`config.mk`:
```
export PLATFORM = ihp-sg13g2
export DESIGN_NAME = load_store_unit_flat
export DESIGN_NICKNAME = d
export VERILOG_FILES = /design/src/rtl/lsu_pkg.sv /design/src/rtl/lsu_if.sv /design/src/rtl/lsu_lane_align.sv /design/src/rtl/load_store_unit.sv /design/src/flat_wrapper.sv
export SDC_FILE = /design/constraint.sdc
export NUM_CORES = 1
export LEC_CHECK = 0
export BUFFER_PORTS_ARGS = -buffer_cell sg13g2_buf_4
export CORE_AREA = 20 20 157 160
export DETAILED_ROUTE_END_ITERATION = 12
export DIE_AREA = 0 0 177 180
export GPL_ROUTABILITY_DRIVEN = 1
export PLACE_DENSITY = 0.95
export SETUP_SLACK_MARGIN = 0.3
export SKIP_LAST_GASP = 1
export SYNTH_ARGS = -nofsm -noshare
export SYNTH_HDL_FRONTEND = slang
export SYNTH_SLANG_ARGS = --single-unit
```
`constraint.sdc`:
```
create_clock -name clk -period 5.25 [get_ports clk]
set_clock_uncertainty 0.2 [all_clocks]
set_input_delay 0.525 -clock clk [delete_from_list [all_inputs] [get_ports clk]]
set_output_delay 0.525 -clock clk [all_outputs]
set_load 0.01 [all_outputs]
```
`src/rtl/lsu_pkg.sv`:
```
// Shared definitions for the load/store unit: RV32I size codes, FSM states
// and the request legality check.
package lsu_pkg;

  localparam logic [2:0] F3_B  = 3'b000;
  localparam logic [2:0] F3_H  = 3'b001;
  localparam logic [2:0] F3_W  = 3'b010;
  localparam logic [2:0] F3_BU = 3'b100;
  localparam logic [2:0] F3_HU = 3'b101;

  typedef enum logic [2:0] {
    IDLE  = 3'd0,
    RD    = 3'd1,
    LD    = 3'd2,
    MERGE = 3'd3,
    WR    = 3'd4,
    RESP  = 3'd5,
    ERR   = 3'd6
  } lsu_state_e;

  // Rejects unknown size codes for the access direction and unaligned H/W accesses.
  function automatic logic req_error(input logic       write,
                                     input logic [2:0] funct3,
                                     input logic [1:0] offset);
    logic legal;
    logic misaligned;
    if (write)
      legal = (funct3 == F3_B) || (funct3 == F3_H) || (funct3 == F3_W);
    else
      legal = (funct3 == F3_B) || (funct3 == F3_H) || (funct3 == F3_W) ||
              (funct3 == F3_BU) || (funct3 == F3_HU);
    misaligned = ((funct3[1:0] == 2'b01) && offset[0]) ||
                 ((funct3[1:0] == 2'b10) && (offset != 2'b00));
    return !legal || misaligned;
  endfunction

endpackage

```
`src/rtl/lsu_if.sv`:
```
// Request/response handshake plus the word-addressed memory port of the LSU.
interface lsu_if #(
  parameter int ADDR_WIDTH = 10
);
  logic                  req_valid;
  logic                  req_ready;
  logic                  req_write;
  logic [2:0]            req_funct3;
  logic [31:0]           req_addr;
  logic [31:0]           req_wdata;
  logic                  resp_valid;
  logic [31:0]           resp_rdata;
  logic                  resp_misaligned;
  logic                  mem_read;
  logic                  mem_write;
  logic [ADDR_WIDTH-1:0] mem_address;
  logic [31:0]           mem_write_data;
  logic [31:0]           mem_read_data;

  // master: execute stage plus the memory it talks to; slave: the LSU itself
  modport master (
    output req_valid, req_write, req_funct3, req_addr, req_wdata, mem_read_data,
    input  req_ready, resp_valid, resp_rdata, resp_misaligned,
           mem_read, mem_write, mem_address, mem_write_data
  );

  modport slave (
    input  req_valid, req_write, req_funct3, req_addr, req_wdata, mem_read_data,
    output req_ready, resp_valid, resp_rdata, resp_misaligned,
           mem_read, mem_write, mem_address, mem_write_data
  );
endinterface

```
`src/rtl/lsu_lane_align.sv`:
```
// Byte/half lane handling: load extraction with sign/zero extension, and the
// read-modify-write merge used for SB/SH since the memory has no byte enables.
module lsu_lane_align
  import lsu_pkg::*;
(
  input  logic [31:0] i_word,
  input  logic [31:0] i_wdata,
  input  logic [1:0]  i_offset,
  input  logic [2:0]  i_funct3,
  output logic [31:0] o_load_data,
  output logic [31:0] o_merge_data
);

  function automatic logic [31:0] load_extract(input logic [31:0] word,
                                               input logic [1:0]  offset,
                                               input logic [2:0]  funct3);
    logic [7:0]  b;
    logic [15:0] h;
    case (offset)
      2'd0:    b = word[7:0];
      2'd1:    b = word[15:8];
      2'd2:    b = word[23:16];
      default: b = word[31:24];
    endcase
    h = offset[1] ? word[31:16] : word[15:0];
    case (funct3)
      F3_B:    return {{24{b[7]}}, b};
      F3_BU:   return {24'd0, b};
      F3_H:    return {{16{h[15]}}, h};
      F3_HU:   return {16'd0, h};
      default: return word;
    endcase
  endfunction

  function automatic logic [31:0] store_merge(input logic [31:0] old_word,
                                              input logic [31:0] wdata,
                                              input logic [1:0]  offset,
                                              input logic [2:0]  funct3);
    logic [31:0] m;
    m = old_word;
    case (funct3)
      F3_B: begin
        case (offset)
          2'd0:    m[7:0]   = wdata[7:0];
          2'd1:    m[15:8]  = wdata[7:0];
          2'd2:    m[23:16] = wdata[7:0];
          default: m[31:24] = wdata[7:0];
        endcase
      end
      F3_H: begin
        if (offset[1]) m[31:16] = wdata[15:0];
        else           m[15:0]  = wdata[15:0];
      end
      default: m = wdata;
    endcase
    return m;
  endfunction

  assign o_load_data  = load_extract(i_word, i_offset, i_funct3);
  assign o_merge_data = store_merge(i_word, i_wdata, i_offset, i_funct3);

endmodule

```
`src/rtl/load_store_unit.sv`:
```
// RV32I load/store initiator for a word-addressed, registered-read memory.
// One request in flight; responses are registered one-cycle pulses.
module load_store_unit
  import lsu_pkg::*;
#(
  parameter int DATA_WIDTH = 32,
  parameter int ADDR_WIDTH = 10
) (
  input  logic clk,
  input  logic rst,
  lsu_if.slave bus
);

  lsu_state_e              r_state;
  lsu_state_e              w_next;
  logic                    w_accept;
  logic                    r_write;
  logic [2:0]              r_funct3;
  logic [1:0]              r_offset;
  logic [ADDR_WIDTH-1:0]   r_word_addr;
  logic [DATA_WIDTH-1:0]   r_wdata;
  logic [DATA_WIDTH-1:0]   r_ld_data;
  logic                    r_resp_valid;
  logic [DATA_WIDTH-1:0]   r_resp_rdata;
  logic                    r_resp_mis;
  logic [DATA_WIDTH-1:0]   w_load_data;
  logic [DATA_WIDTH-1:0]   w_merge_data;

  lsu_lane_align u_align (
    .i_word       (bus.mem_read_data),
    .i_wdata      (r_wdata),
    .i_offset     (r_offset),
    .i_funct3     (r_funct3),
    .o_load_data  (w_load_data),
    .o_merge_data (w_merge_data)
  );

  always_ff @(posedge clk or posedge rst) begin
    if (rst) r_state <= IDLE;
    else     r_state <= w_next;
  end

  always_comb begin
    w_next   = r_state;
    w_accept = bus.req_valid && (r_state == IDLE);
    case (r_state)
      IDLE: begin
        if (w_accept) begin
          if (req_error(bus.req_write, bus.req_funct3, bus.req_addr[1:0]))
            w_next = ERR;
          else if (bus.req_write && (bus.req_funct3 == F3_W))
            w_next = WR;
          else
            w_next = RD;
        end
      end
      RD:      w_next = r_write ? MERGE : LD;
      LD:      w_next = RESP;
      MERGE:   w_next = RESP;
      WR:      w_next = RESP;
      RESP:    w_next = IDLE;
      ERR:     w_next = IDLE;
      default: w_next = IDLE;
    endcase
  end

  always_ff @(posedge clk or posedge rst) begin
    if (rst) begin
      r_write      <= 1'b0;
      r_funct3     <= 3'd0;
      r_offset     <= 2'd0;
      r_word_addr  <= '0;
      r_wdata      <= '0;
      r_ld_data    <= '0;
      r_resp_valid <= 1'b0;
      r_resp_rdata <= '0;
      r_resp_mis   <= 1'b0;
    end else begin
      if (w_accept) begin
        r_write     <= bus.req_write;
        r_funct3    <= bus.req_funct3;
        r_offset    <= bus.req_addr[1:0];
        r_word_addr <= bus.req_addr[ADDR_WIDTH+1:2];
        r_wdata     <= bus.req_wdata;
      end
      if (r_state == LD) r_ld_data <= w_load_data;
      // Response lands while the FSM is back in IDLE, so a new request can overlap it
      r_resp_valid <= (r_state == RESP) || (r_state == ERR);
      r_resp_mis   <= (r_state == ERR);
      r_resp_rdata <= ((r_state == RESP) && !r_write) ? r_ld_data : '0;
    end
  end

  assign bus.req_ready       = (r_state == IDLE);
  assign bus.resp_valid      = r_resp_valid;
  assign bus.resp_rdata      = r_resp_rdata;
  assign bus.resp_misaligned = r_resp_mis;

  // Memory strobes come from registered state only; async reset kills them at once
  assign bus.mem_read       = (r_state == RD);
  assign bus.mem_write      = (r_state == MERGE) || (r_state == WR);
  assign bus.mem_address    = r_word_addr;
  assign bus.mem_write_data = (r_state == MERGE) ? w_merge_data :
                              (r_state == WR)    ? r_wdata      : '0;

endmodule

```
`src/flat_wrapper.sv`:
```
// flat-port wrapper written by rule: the top's interface ports become plain ports
module load_store_unit_flat import lsu_pkg::*;
#(
  parameter int DATA_WIDTH = 32,
  parameter int ADDR_WIDTH = 10
)
  (clk, rst, bus_req_valid, bus_req_write, bus_req_funct3, bus_req_addr, bus_req_wdata, bus_mem_read_data, bus_req_ready, bus_resp_valid, bus_resp_rdata, bus_resp_misaligned, bus_mem_read, bus_mem_write, bus_mem_address, bus_mem_write_data);
  lsu_if #(.ADDR_WIDTH(ADDR_WIDTH)) bus_i ();
  input  logic clk;
  input  logic rst;
  input wire logic [$bits(bus_i.req_valid)-1:0] bus_req_valid;
  input wire logic [$bits(bus_i.req_write)-1:0] bus_req_write;
  input wire logic [$bits(bus_i.req_funct3)-1:0] bus_req_funct3;
  input wire logic [$bits(bus_i.req_addr)-1:0] bus_req_addr;
  input wire logic [$bits(bus_i.req_wdata)-1:0] bus_req_wdata;
  input wire logic [$bits(bus_i.mem_read_data)-1:0] bus_mem_read_data;
  output wire logic [$bits(bus_i.req_ready)-1:0] bus_req_ready;
  output wire logic [$bits(bus_i.resp_valid)-1:0] bus_resp_valid;
  output wire logic [$bits(bus_i.resp_rdata)-1:0] bus_resp_rdata;
  output wire logic [$bits(bus_i.resp_misaligned)-1:0] bus_resp_misaligned;
  output wire logic [$bits(bus_i.mem_read)-1:0] bus_mem_read;
  output wire logic [$bits(bus_i.mem_write)-1:0] bus_mem_write;
  output wire logic [$bits(bus_i.mem_address)-1:0] bus_mem_address;
  output wire logic [$bits(bus_i.mem_write_data)-1:0] bus_mem_write_data;
  assign bus_i.req_valid = bus_req_valid;
  assign bus_i.req_write = bus_req_write;
  assign bus_i.req_funct3 = bus_req_funct3;
  assign bus_i.req_addr = bus_req_addr;
  assign bus_i.req_wdata = bus_req_wdata;
  assign bus_i.mem_read_data = bus_mem_read_data;
  assign bus_req_ready = bus_i.req_ready;
  assign bus_resp_valid = bus_i.resp_valid;
  assign bus_resp_rdata = bus_i.resp_rdata;
  assign bus_resp_misaligned = bus_i.resp_misaligned;
  assign bus_mem_read = bus_i.mem_read;
  assign bus_mem_write = bus_i.mem_write;
  assign bus_mem_address = bus_i.mem_address;
  assign bus_mem_write_data = bus_i.mem_write_data;
  load_store_unit #(.DATA_WIDTH(DATA_WIDTH), .ADDR_WIDTH(ADDR_WIDTH)) u_core (.clk(clk), .rst(rst), .bus(bus_i));
endmodule
```
# Word-level counts from Yosys, hierarchy flattened
# Cells that the tools add are included.
dict set report op_classes {
  n_eq_ne 18
  mux 21
  reduce_logical 22
}
# operator count
set ops {}
lappend ops {{case mux 32 bit (4 select lines)} 1}
lappend ops {{two-way mux 32 bit} 3}
lappend ops {{case mux 32 bit (2 select lines)} 1}
lappend ops {{two-way mux 16 bit} 3}
lappend ops {{two-way mux 8 bit} 4}
lappend ops {{case mux 8 bit (3 select lines)} 1}
lappend ops {{== test 3 bit, second input constant} 7}
lappend ops {{== test 3 x 1 -> 1 bit, second input constant} 3}
lappend ops {{== test 3 x 2 -> 1 bit, second input constant} 3}
lappend ops {{zero test 3 bit} 3}
lappend ops {{two-way mux 3 bit} 3}
lappend ops {{case mux 3 bit (3 select lines)} 1}
lappend ops {{logical OR 1 bit} 8}
lappend ops {{OR reduction 3 bit} 2}
lappend ops {{logical AND 1 bit} 5}
lappend ops {{== test 2 x 1 -> 1 bit, second input constant} 2}
lappend ops {{== test 2 bit, second input constant} 2}
lappend ops {{two-way mux 1 bit} 4}
lappend ops {{zero test 1 bit} 2}
lappend ops {{zero test 2 bit} 1}
lappend ops {{!= test 2 x 1 -> 1 bit, second input constant} 1}
lappend ops {{nonzero test 2 bit} 1}
dict set report totals {
  ff_bits 117
  wordCells 71
}

# Logic depth before layout (Yosys ltp)
# Gate-level depths: netlist of the first run.
dict set report depth {
  ltp_word 13
  depth_mapped 7
  mapped_depth_nobuf 4
}

# Hierarchy
# A second synthesis of the first run with hierarchy kept.
dict set report hier_totals {
  cells_unflattened 565
  hier_area_um2 10934.4
}
# mod instances cells_per_inst area_per_inst_um2 seq_area_each_um2
set by_module_without_submodules {}
lappend by_module_without_submodules {load_store_unit 1 347 8611.7 5731.7}
lappend by_module_without_submodules {lsu_lane_align 1 218 2322.7 0.0}

# Least setup slack after synthesis of the first run
# No wires, ideal clock.
dict set report synth_timing {
  path_kind {register to output}
  from {reg u_core.r_state[2]}
  to {out bus_mem_write_data[14]}
  arrival_ps 918
  setup_slack_ps 3607
  path_stages_with_launch 8
  path_buffers 3
  path_cell_list {dfrbpq_1 buf_16 nand3b_1 buf_4 nor3_2 buf_8 nand3_1 nand3_1}
}
dict set report synth_via {
  elab_chain_len 3
}
# element line
set synth_lines {}
lappend synth_lines {{start: declaration} load_store_unit.sv:14} ;# lsu_state_e r_state;
lappend synth_lines {{start signal: assignment} load_store_unit.sv:40} ;# else r_state <= w_next;
lappend synth_lines {{== test 3 bit} load_store_unit.sv:104} ;# (r_state == WR) ? r_wdata : '0;
lappend synth_lines {{two-way mux 32 bit} load_store_unit.sv:104}
lappend synth_lines {{two-way mux 32 bit *} load_store_unit.sv:103} ;# assign bus.mem_write_data = (r_state == MERGE) ? w_merge_data :
lappend synth_lines {{end: declaration} flat_wrapper.sv:24} ;# output wire logic [$bits(bus_i.mem_write_data)-1:0] bus_mem_write_data;
# Every way passes the cells marked *; elsewhere a longest branch is shown, timed or not.

# Worst setup path after layout of the first run
dict set report layout_timing {
  from {reg u_core.r_state[2]}
  to {out bus_mem_write_data[26]}
}
# The elaborated chain is that of the path after synthesis.

==> flow_summary.yaml, run 1 <==
outcome:
  status: "complete, but fails checks"
  violations_in_the_final_reports: "fanout limit"
grt:
  busiest_layer_in_global_routing: "Metal2"
  grt_pass1_wl_um: 38740
  grt_use_metal4: 0.006132
  grt_start_max_net_pins: 17
  grt_pass1_vias: 5241
  grt_use_metal2: 0.2765
  grt_antenna_before_repair: 0
  grt-ovfl-total: 0
  grt.metal3_usage: 0.1631
  global_route.usage.total: 0.1083
floorplanning:
  die-height_um: 180
  dieArea_um2: 31860
  fp.dieW_um: 177
  well_tap_count: 0
  io-pin-count: 182
  initial_core_utilization: 0.5623
  rows: 36
  core_area_um2: 18620
worst_setup_path:
  worstPathRequired_ps: 4530
  critical_path.cell_chain: "buf_1 > nand3b_1 > nor3_2 > a22oi_1 > o21ai_1 > buf_4"
  crit_arrival_ps: 1950
  timing.critical_path.slowest_cell_delay_ps: 430
  timing.critical_path.fanout_max: 8
  slowest_stage: "nand3b_1"
  buffering_stage_count_on_the_worst_path_with_inverters_included: 2
  critical_path.top_delay_family: "simple AND/OR/NAND/NOR gates"
  cp-start-kind: "flip-flop"
  critical_path.endpoint_type: "output pin"
  critical_path_type: "flip-flop to output pin"
finish:
  post-route-cell-area_um2: 13630
  final_nets: 903
  leading_cell_types_in_the_layout_fill_and_taps_excluded: "buf_4, dfrbpq_1, o21ai_1, nand3_1, mux2_1"
  drive_gt1_frac: 0.2744
  final-instance-count-excl-fill: 809
  n_fill_cell: 718
  diodes: 0
  layout.cells.most_common: "buf_4"
  layout.core_utilization: 0.7322
  area_growth_pct: 30.21
pwr:
  power.density_cell_area_nw_per_um2: 276.7
  power.share.sequential: 0.500
  pwr-share-comb: 0.307
  clockPowerShare: 0.193
  total_switching_power_mw: 1.031
  p_leak_nw: 447.1
  report.power.total_mw: 3.771
  fraction_of_power_spent_switching_nets: 0.2734
  vdd.ir_drop.worst_mv: 3.213
  power_report.internal_total_mw: 2.739
synth:
  synth_seq_area_share: 0.5476
  synthesis.nets: 679
  per_instance_average_area_after_synthesis_um2: 18.17
  post_syn_area_um2: 10470
  ys_ff_latch: 117
  synth-warning-count: 1
  post_synth_num_cell_types: 28
  syn-instance-count: 576
worst_hold_path:
  worstHoldPathType: "primary input to flip-flop"
sta:
  timing_hold_violations_final: 0
  totalNegativeSetupSlack_ps: 0
  number_of_max_slew_violations_in_the_final_report: 0
  setup_repair_after_global_routing_missed_its_margin: "false"
  worst-slew-pin-transition_ps: 498.7
  whs_ps: 58.32
  fin_crit_sh: 0.5093
  setup_slack_ps: 2576
  slew_headroom: 0.8011
  max_clock_freq_mhz: 374.0
  setup_viol: 0
  number_of_max_fanout_violations_in_the_final_report: 1
  finalWorstPathRequiredPeriod_ps: 2674
clocking:
  number_of_buffers_inserted_by_post_cts_setup_repair: 0
  clock_tree_from_tritoncts: "done"
  holdBufCountCts: 0
  clock-root-buffer: "buf_4"
  ctsHtreeMaxLevel: 5
  clock_tree.buffer_depth: 3
  clk_latency_ps: 430
  cts.sinks: 117
  clk_pin_slew_worst_paths_ps: 40
  ctsResizeCount: 0
  cts_buffers: 49
route:
  post_drt_via_cell_ratio: 6.710
  detail_route.drc_violations: 0
  drc_violation_total_after_the_first_tritonroute_iteration: 428
  route.final.wire_length_um: 25610
  ant_nets: 0
  drt-wirelength-per-cell_um: 31.66
  dr_total_vias: 5428
  drt_first_pass_iters: 5
placement:
  port_buffers: 161
  postPlaceCellArea_um2: 12710
  worst_slack_after_detailed_placement_ps: 3060
  place_congestion: 0.6100
  dpl.hpwl_um: 20350
  dpl.cell_count: 749
flow_run:
  timing.max_cap.violations: 0
## area by class of cell
class                           count  area, um2  share of cell area
Timing Repair Buffer              219       2758              0.2023
Clock buffer                       49      856.4             0.06283
Sequential cell                   117       5732              0.4205
Inverter                           41      223.2             0.01637
Multi-Input combinational cell    372       4001              0.2935
Clock inverter                     11      59.88            0.004393
## final timing paths
| path | startpoint | endpoint | slack, ps | cells after the start |
|---|---|---|---|---|
| setup / recovery | u_core.r_state[2]$_DFFE_PP0P_ | bus_mem_write_data[26] | 2580 | 6 |
| hold / removal | bus_mem_read_data[1] | u_core.r_ld_data[1]$_DFFE_PP0P_ | 60 | 3 |
| setup reg to reg | u_core.r_state[1]$_DFFE_PP0P_ | u_core.r_wdata[3]$_DFFE_PP0P_ | 3410 | 7 |
| hold reg to reg | u_core.r_ld_data[31]$_DFFE_PP0P_ | u_core.bus.resp_rdata[31]$_DFF_PP0_ | 70 | 1 |
| max in group asynchronous | rst | u_core.r_wdata[27]$_DFFE_PP0P_ | 3790 | 5 |
| min in group asynchronous | rst | u_core.r_write$_DFFE_PP0P_ | 270 | 2 |
## power groups by stage
stage / clock network, mW / registers [mW] / logic (mW)
after floorplan: 0 / 1.84 / 0.744
after global placement: 0 / 1.87 / 1.10
after detailed placement: 0 / 1.89 / 1.14
after CTS: 0.732 / 1.88 / 1.15
after global routing: 0.779 / 1.91 / 1.25
final: 0.728 / 1.89 / 1.16
## synth_stat cells, drive strengths merged
library cell | number | area (um2)
and2 | 33 | 299.4
buf | 46 | 511.7
nor2 | 18 | 145.2
nor3 | 8 | 108.9
nand3 | 74 | 671.3
nor4 | 1 | 10.89
a21oi | 6 | 59.88
nand3b | 1 | 12.70
a221oi | 8 | 116.1
dfrbpq | 117 | 5732
mux2 | 59 | 1070
inv | 41 | 223.2
or2 | 2 | 18.14
nand2b | 15 | 136.1
nand2 | 32 | 235.9
a22oi | 34 | 368.9
nor2b | 3 | 30.84
and3 | 2 | 25.40
o21ai | 76 | 689.5
## sequential cells by signal, summed over array words and instances, names as in the netlist, 2 cells and up
signal	count
u_core.r_wdata	32
u_core.r_offset	2
u_core.bus.mem_address	10
u_core.r_ld_data	32
u_core.bus.resp_rdata	32
u_core.r_state	3
u_core.r_funct3	3
## per-layer routing
metal / routed length [um] / up-vias
Metal2: 12430 / 2490
Metal1: - / 2560
Metal3: 10840 / 367
Metal5: 104 / -
Metal4: 2234 / 11
## worst min-delay path, stage by stage
cell and delay [ps]:
buf_4 60, nand3_1 30, o21ai_1 40
## cell families (layout without fill, tap and decap cells)
| kind of cell | after synthesis | after routing | share of synthesized area |
|---|---|---|---|
| simple gates | 189 | 189 | 0.1619 |
| mux | 59 | 59 | 0.1023 |
| compound gates | 124 | 124 | 0.1179 |
| buf+inv | 87 | 320 | 0.07021 |
| flops | 117 | 117 | 0.5476 |
Note: power is estimated with default switching activity, not from simulation.
==> inputs of run 2 (changes only) <==
ABC_AREA = 1   (was not set)
CORE_AREA = 20 20 174 177   (was 20 20 157 160)
DIE_AREA = 0 0 194 197   (was 0 0 177 180)
PLACE_DENSITY = 0.86   (was 0.95)
clock period = 2.3 ns   (was 5.25 ns; I/O delays follow)
==> flow_summary.yaml, run 2 <==
outcome:
  status: "complete, but fails checks"
  violations_in_the_final_reports: "fanout limit"
sta:
  max_clock_freq_mhz: 512.2
  worst-slew-pin-transition_ps: 333.6
  setup_repair_after_global_routing_missed_its_margin: "true"
  slew_headroom: 0.8670
  fin_crit_sh: 0.8488
  finalWorstPathRequiredPeriod_ps: 1952
  timing_hold_violations_final: 0
  number_of_max_fanout_violations_in_the_final_report: 1
  totalNegativeSetupSlack_ps: 0
  number_of_max_slew_violations_in_the_final_report: 0
  setup_viol: 0
floorplanning:
  well_tap_count: 0
  core_area_um2: 23220
  rows: 40
  die-height_um: 197
  dieArea_um2: 38220
  fp.dieW_um: 194
  initial_core_utilization: 0.4898
  io-pin-count: 182
synth:
  synthesis.nets: 851
  dominantRegCellSynth: "dfrbpq_1"
  synth-warning-count: 1
  synth_seq_area_share: 0.5038
  syn-instance-count: 748
  per_instance_average_area_after_synthesis_um2: 15.21
  post_synth_main_area_contributors: "dfrbpq_1, nand2_1, nor2_1"
  synth_common_cells: "nand2_1, dfrbpq_1, nor2_1, inv_1, o21ai_1"
  synth_top_area_share: 0.5038
  post_syn_area_um2: 11380
  synth_area_leader_cell: "dfrbpq_1"
  ys_ff_latch: 117
  yosys.cell_count.top_type: "nand2_1"
  post_synth_num_cell_types: 30
grt:
  global_route.usage.total: 0.09879
  grt_use_metal2: 0.2579
  grt_antenna_before_repair: 0
  grt.metal3_usage: 0.1433
  grt_use_metal4: 0.005744
  busiest_layer_in_global_routing: "Metal2"
  grt_pass1_vias: 5940
  grt_start_max_net_pins: 17
  grt_pass1_wl_um: 42360
  grt-ovfl-total: 0
route:
  route.final.wire_length_um: 28550
  ant_nets: 0
  drc_violation_total_after_the_first_tritonroute_iteration: 280
  post_drt_via_cell_ratio: 5.691
  dr_total_vias: 6084
  drt-wirelength-per-cell_um: 26.70
  detail_route.drc_violations: 0
  drt_first_pass_iters: 5
worst_hold_path:
  whs_path_depth: 5
  endpoint_of_the_worst_hold_path: "u_core.r_ld_data[5]$_DFFE_PP0P_"
  hp-start: "bus_mem_read_data[5]"
  worstHoldPathType: "primary input to flip-flop"
worst_setup_path:
  critical_path.endpoint_type: "output pin"
  slowest_stage: "dfrbpq_2"
  reg2regPathDepth: 8
  critical_path.top_delay_family: "buffers and inverters"
  crit-reg2reg-launch: "u_core.r_funct3[1]$_DFFE_PP0P_"
  rr_endpoint: "u_core.r_ld_data[0]$_DFFE_PP0P_"
  critical_path.cell_chain: "buf_2 > buf_2 > nand2_1 > o21ai_1 > nand2_1 > o21ai_1 > nand2_1 > o21ai_1 > buf_4"
  cp-start-kind: "flip-flop"
  buffering_stage_count_on_the_worst_path_with_inverters_included: 3
  timing.critical_path.slowest_cell_delay_ps: 240
  crit_arrival_ps: 1520
  critical_path_type: "flip-flop to output pin"
  timing.critical_path.fanout_max: 8
  rrSetupSlack_ps: 630
  worstPathRequired_ps: 1870
clocking:
  clk_latency_ps: 370
  cts_buffers: 49
  ctsHtreeMaxLevel: 5
  clock_tree_from_tritoncts: "done"
  cts.sinks: 117
  clock_tree.buffer_depth: 3
  clk_pin_slew_worst_paths_ps: 20
  clock-root-buffer: "buf_8"
finish:
  n_fill_cell: 1021
  diodes: 0
  final_nets: 1163
  seqCellArea_um2: 5737
  multiInputGateArea_um2: 4679
  area_growth_pct: 44.19
  layout.cells.most_common: "nand2_1"
  final-instance-count-excl-fill: 1069
  leading_cell_types_in_the_layout_fill_and_taps_excluded: "nand2_1, buf_4, dfrbpq_1, nor2_1, inv_1"
  drive_gt1_frac: 0.2619
placement:
  place_congestion: 0.5581
  port_buffers: 161
  dpl.cell_count: 939
  dpl.hpwl_um: 20680
flow_run:
  timing.max_cap.violations: 0
pwr:
  power.density_cell_area_nw_per_um2: 615.4
  vdd.ir_drop.worst_mv: 12.40
  p_leak_nw: 592.9
-- run 2: changes by cell type after synthesis, moves of 29 or more --
| cell | delta |
|---|---|
| nor2_1 | +92 |
| nand3_1 | -49 |
| and2_1 | -31 |
| a21oi_1 | +29 |
| a22oi_1 | -33 |
| nand2_1 | +149 |
| mux2_1 | -30 |
-- run 2: worst max-delay path by stage --
stage                                    from                                    end  cells after the start
2_1_floorplan                             rst  u_core.bus.mem_address[0]$_DFFE_PP0P_                      1
3_3_place_gp   u_core.r_offset[1]$_DFFE_PP0P_                 bus_mem_write_data[28]                      9
3_5_place_dp   u_core.r_offset[1]$_DFFE_PP0P_                 bus_mem_write_data[28]                      9
4_1_cts        u_core.r_funct3[1]$_DFFE_PP0P_                 bus_mem_write_data[28]                      9
5_1_grt        u_core.r_offset[1]$_DFFE_PP0P_                 bus_mem_write_data[28]                      9
6_report       u_core.r_offset[1]$_DFFE_PP0P_                 bus_mem_write_data[28]                      9
-- run 2: layout make-up --
type                            instances  area share
Clock buffer                           49     0.09169
Multi-Input combinational cell        522      0.2853
Timing Repair Buffer                  300      0.2433
Inverter                               70     0.02632
Clock inverter                         11    0.003650
Sequential cell                       117      0.3497
-- run 2: metal layers --
layer	part of all wire	wire, um	vias up
Metal5	0.00032	9	-
Metal3	0.40	11490	252
Metal4	0.066	1886	2
Metal1	-	-	3093
Metal2	0.53	15160	2737
-- run 2: timing repair --
item                       CTS  global route
hold endpoints to repair    68             1
gates resized for setup      2            11
pin swaps                    2             1
setup endpoints to repair    9            19
setup buffers                3             0
hold buffers                66             1
-- run 2: power breakdown --
| part | internal, mW | total [mW] | switching (mW) |
|---|---|---|---|
| clock network | 2.07 | 2.89 | 0.817 |
| registers | 3.86 | 4.20 | 0.346 |
| logic | 1.48 | 3.00 | 1.53 |
-- run 2: worst register-to-register path, stage by stage, from the launching register on --
cell and delay, ps:
dfrbpq_2 220, buf_1 170, a21oi_2 120, o21ai_1 200
nand2_1 80, nand2_1 60, dlygate4sd3_1 400, nor2_1 80
nor2_1 40
-- run 2: through the flow --
| step | utilization | instance area [um2] | hold slack, ps | worst slack [ps] | power (mW) |
|---|---|---|---|---|---|
| global route | 0.7063 | 16400 | 9.671 | 280.3 | 10.55 |
| finish | 0.7063 | 16400 | 8.894 | 347.8 | 10.10 |
| CTS | 0.7045 | 16360 | 0.07705 | 278.2 | 10.06 |
| detailed placement | 0.5893 | 13690 | 61.47 | 645.4 | 6.989 |
| floorplan | - | 11380 | 54.53 | 636.4 | 5.952 |
| global placement | 0.5893 | 13690 | 61.96 | 650.5 | 6.907 |
-- run 2: kinds of logic (layout without fill, tap and decap cells) --
logic type | count (synthesis) | after routing | share of synthesized area
DFF | 117 | 117 | 0.5038
buffers and inverters | 109 | 430 | 0.08581
AOI/OAI and AO/OA | 98 | 98 | 0.08229
muxes | 29 | 29 | 0.04625
and+or+nand+nor | 395 | 395 | 0.2818
==> inputs of run 3 (changes only) <==
CORE_AREA = 20 20 167 170   (was 20 20 174 177)
DIE_AREA = 0 0 187 190   (was 0 0 194 197)
PLACE_DENSITY = 0.89   (was 0.86)
clock period = 1.8 ns   (was 2.3 ns; I/O delays follow)
==> flow_summary.yaml, run 3 (synthesis results as in run 2) <==
route:
  route.final.wire_length_um: 37850
  drt_first_pass_iters: 5
  detail_route.drc_violations: 0
  drc_violation_total_after_the_first_tritonroute_iteration: 626
  dr_total_vias: 7271
  post_drt_via_cell_ratio: 6.446
  drt-wirelength-per-cell_um: 33.55
  ant_nets: 0
grt:
  grt_antenna_before_repair: 0
  grt_start_max_net_pins: 17
  grt-ovfl-total: 0
  grt_pass1_vias: 6708
  global_route.usage.total: 0.1255
  grt_pass1_wl_um: 49800
worst_setup_path:
  crit_path_frequent_cell: "buf_4"
  timing.critical_path.slowest_cell_delay_ps: 210
  critical_path.cell_chain: "nand3_1 > buf_4 > buf_1 > o21ai_1 > buf_4 > nand2_1 > nand2_1 > buf_4"
  crit_arrival_ps: 1470
  slowest_stage: "dfrbpq_2"
  cp-start-kind: "flip-flop"
  critical_path.endpoint_type: "output pin"
  reg2regPathDepth: 9
  timing.critical_path.fanout_max: 8
  worstPathRequired_ps: 1420
  critical_path_type: "flip-flop to output pin"
flow_run:
  timing.max_cap.violations: 0
sta:
  number_of_max_fanout_violations_in_the_final_report: 1
  setup_repair_after_global_routing_missed_its_margin: "true"
  max_clock_freq_mhz: 541.7
  slew_headroom: 0.8438
  number_of_max_slew_violations_in_the_final_report: 0
  finalWorstPathRequiredPeriod_ps: 1846
  fin_crit_sh: 1.026
  worst-slew-pin-transition_ps: 391.7
  timing_hold_violations_final: 0
  setup_slack_ps: -46.17
  setup_viol: 8
clocking:
  cts.sinks: 117
  clock_tree.buffer_depth: 3
  ctsHtreeMaxLevel: 5
  clk_pin_slew_worst_paths_ps: 30
  clock_tree_from_tritoncts: "done"
  clock-root-buffer: "buf_8"
  cts_buffers: 49
  clk_latency_ps: 370
worst_hold_path:
  worstHoldPathType: "primary input to flip-flop"
  whs_path_depth: 5
outcome:
  violations_in_the_final_reports: "fanout limit, setup timing"
  status: "complete, but fails checks"
pwr:
  p_leak_nw: 439.9
  power.density_cell_area_nw_per_um2: 799.5
  vdd.ir_drop.worst_mv: 10.63
finish:
  diodes: 0
  layout.cells.most_common: "buf_4"
  n_fill_cell: 640
  layout.core_utilization: 0.8304
  final_nets: 1222
  drive_gt1_frac: 0.3129
  leading_cell_types_in_the_layout_fill_and_taps_excluded: "buf_4, nand2_1, dfrbpq_1, nor2_1, buf_1"
  area_growth_pct: 53.49
floorplanning:
  initial_core_utilization: 0.5410
  dieArea_um2: 35530
  well_tap_count: 0
  rows: 38
  fp.dieW_um: 187
  io-pin-count: 182
  core_area_um2: 21030
  die-height_um: 190
placement:
  place_congestion: 0.5718
  worst_slack_after_detailed_placement_ps: 230.7
  port_buffers: 161
  dpl.hpwl_um: 20970
-- run 3: layout make-up --
cell class                 instances  area (um2)  area share
sequential                       117        5746      0.3291
clock buffer                      49        1504     0.08614
multi-input combinational        522        4841      0.2772
inverter                          70       466.3     0.02670
clock inverter                    11       59.88    0.003429
timing repair buffer             359        4844      0.2774
-- run 3: worst max-delay path, delay by kind of cell, from the launching register on --
kind                   cells  cell delay [ps]
AOI/OAI and AO/OA          1              130
buffers and inverters      4              480
DFF                        1              210
and+or+nand+nor            3              280
-- run 3: path summary, 6_finish.rpt --
path	slack [ps]	to	start
worst max-delay path	-50	bus_mem_write_data[3]	u_core.r_state[1]$_DFFE_PP0P_
worst min-delay path	40	u_core.r_ld_data[10]$_DFFE_PP0P_	bus_mem_read_data[10]
worst max register to register	280	u_core.r_ld_data[16]$_DFFE_PP0P_	u_core.r_state[1]$_DFFE_PP0P_
worst min register to register	70	u_core.bus.resp_rdata[22]$_DFF_PP0_	u_core.r_ld_data[22]$_DFFE_PP0P_
max in group asynchronous	530	u_core.r_wdata[9]$_DFFE_PP0P_	rst
min in group asynchronous	390	u_core.r_ld_data[16]$_DFFE_PP0P_	rst
-- run 3: per-stage QoR --
| stage | cells | TNS [ps] | power (mW) | cell area, um2 | hold WS (ps) |
|---|---|---|---|---|---|
| final | 1128 | -138.7 | 13.96 | 17460 | 44.03 |
| after global routing | 1128 | -761.2 | 14.44 | 17460 | 29.05 |
| after CTS | 1117 | 0 | 13.31 | 17200 | 3.904 |
| after detailed placement | 943 | 0 | 8.946 | 13720 | 64.09 |
| after global placement | 943 | 0 | 8.829 | 13720 | 61.81 |
| after floorplan | 748 | 0 | 7.599 | 11380 | 54.53 |
-- run 3: repair_timing --
action	4_1_cts	5_1_grt
setup buffers	39	11
pin swaps	32	20
endpoints found under the setup margin	33	96
hold endpoints to repair	80	0
resized for setup	79	38
hold buffers	75	0
-- run 3: metal layers --
layer / routed length (um) / vias to the layer above / GRT usage / part of all wire
Metal1: - / 3215 / - / -
Metal2: 18100 / 3333 / 0.3232 / 0.48
Metal3: 14020 / 703 / 0.1743 / 0.37
Metal4: 5570 / 20 / 0.02160 / 0.15
Metal5: 150 / - / 0 / 0.0040
-- run 3: report_power, final --
| group | switching [mW] | internal, mW |
|---|---|---|
| logic | 2.48 | 2.25 |
| registers | 0.520 | 4.94 |
| clock network | 1.12 | 2.65 |
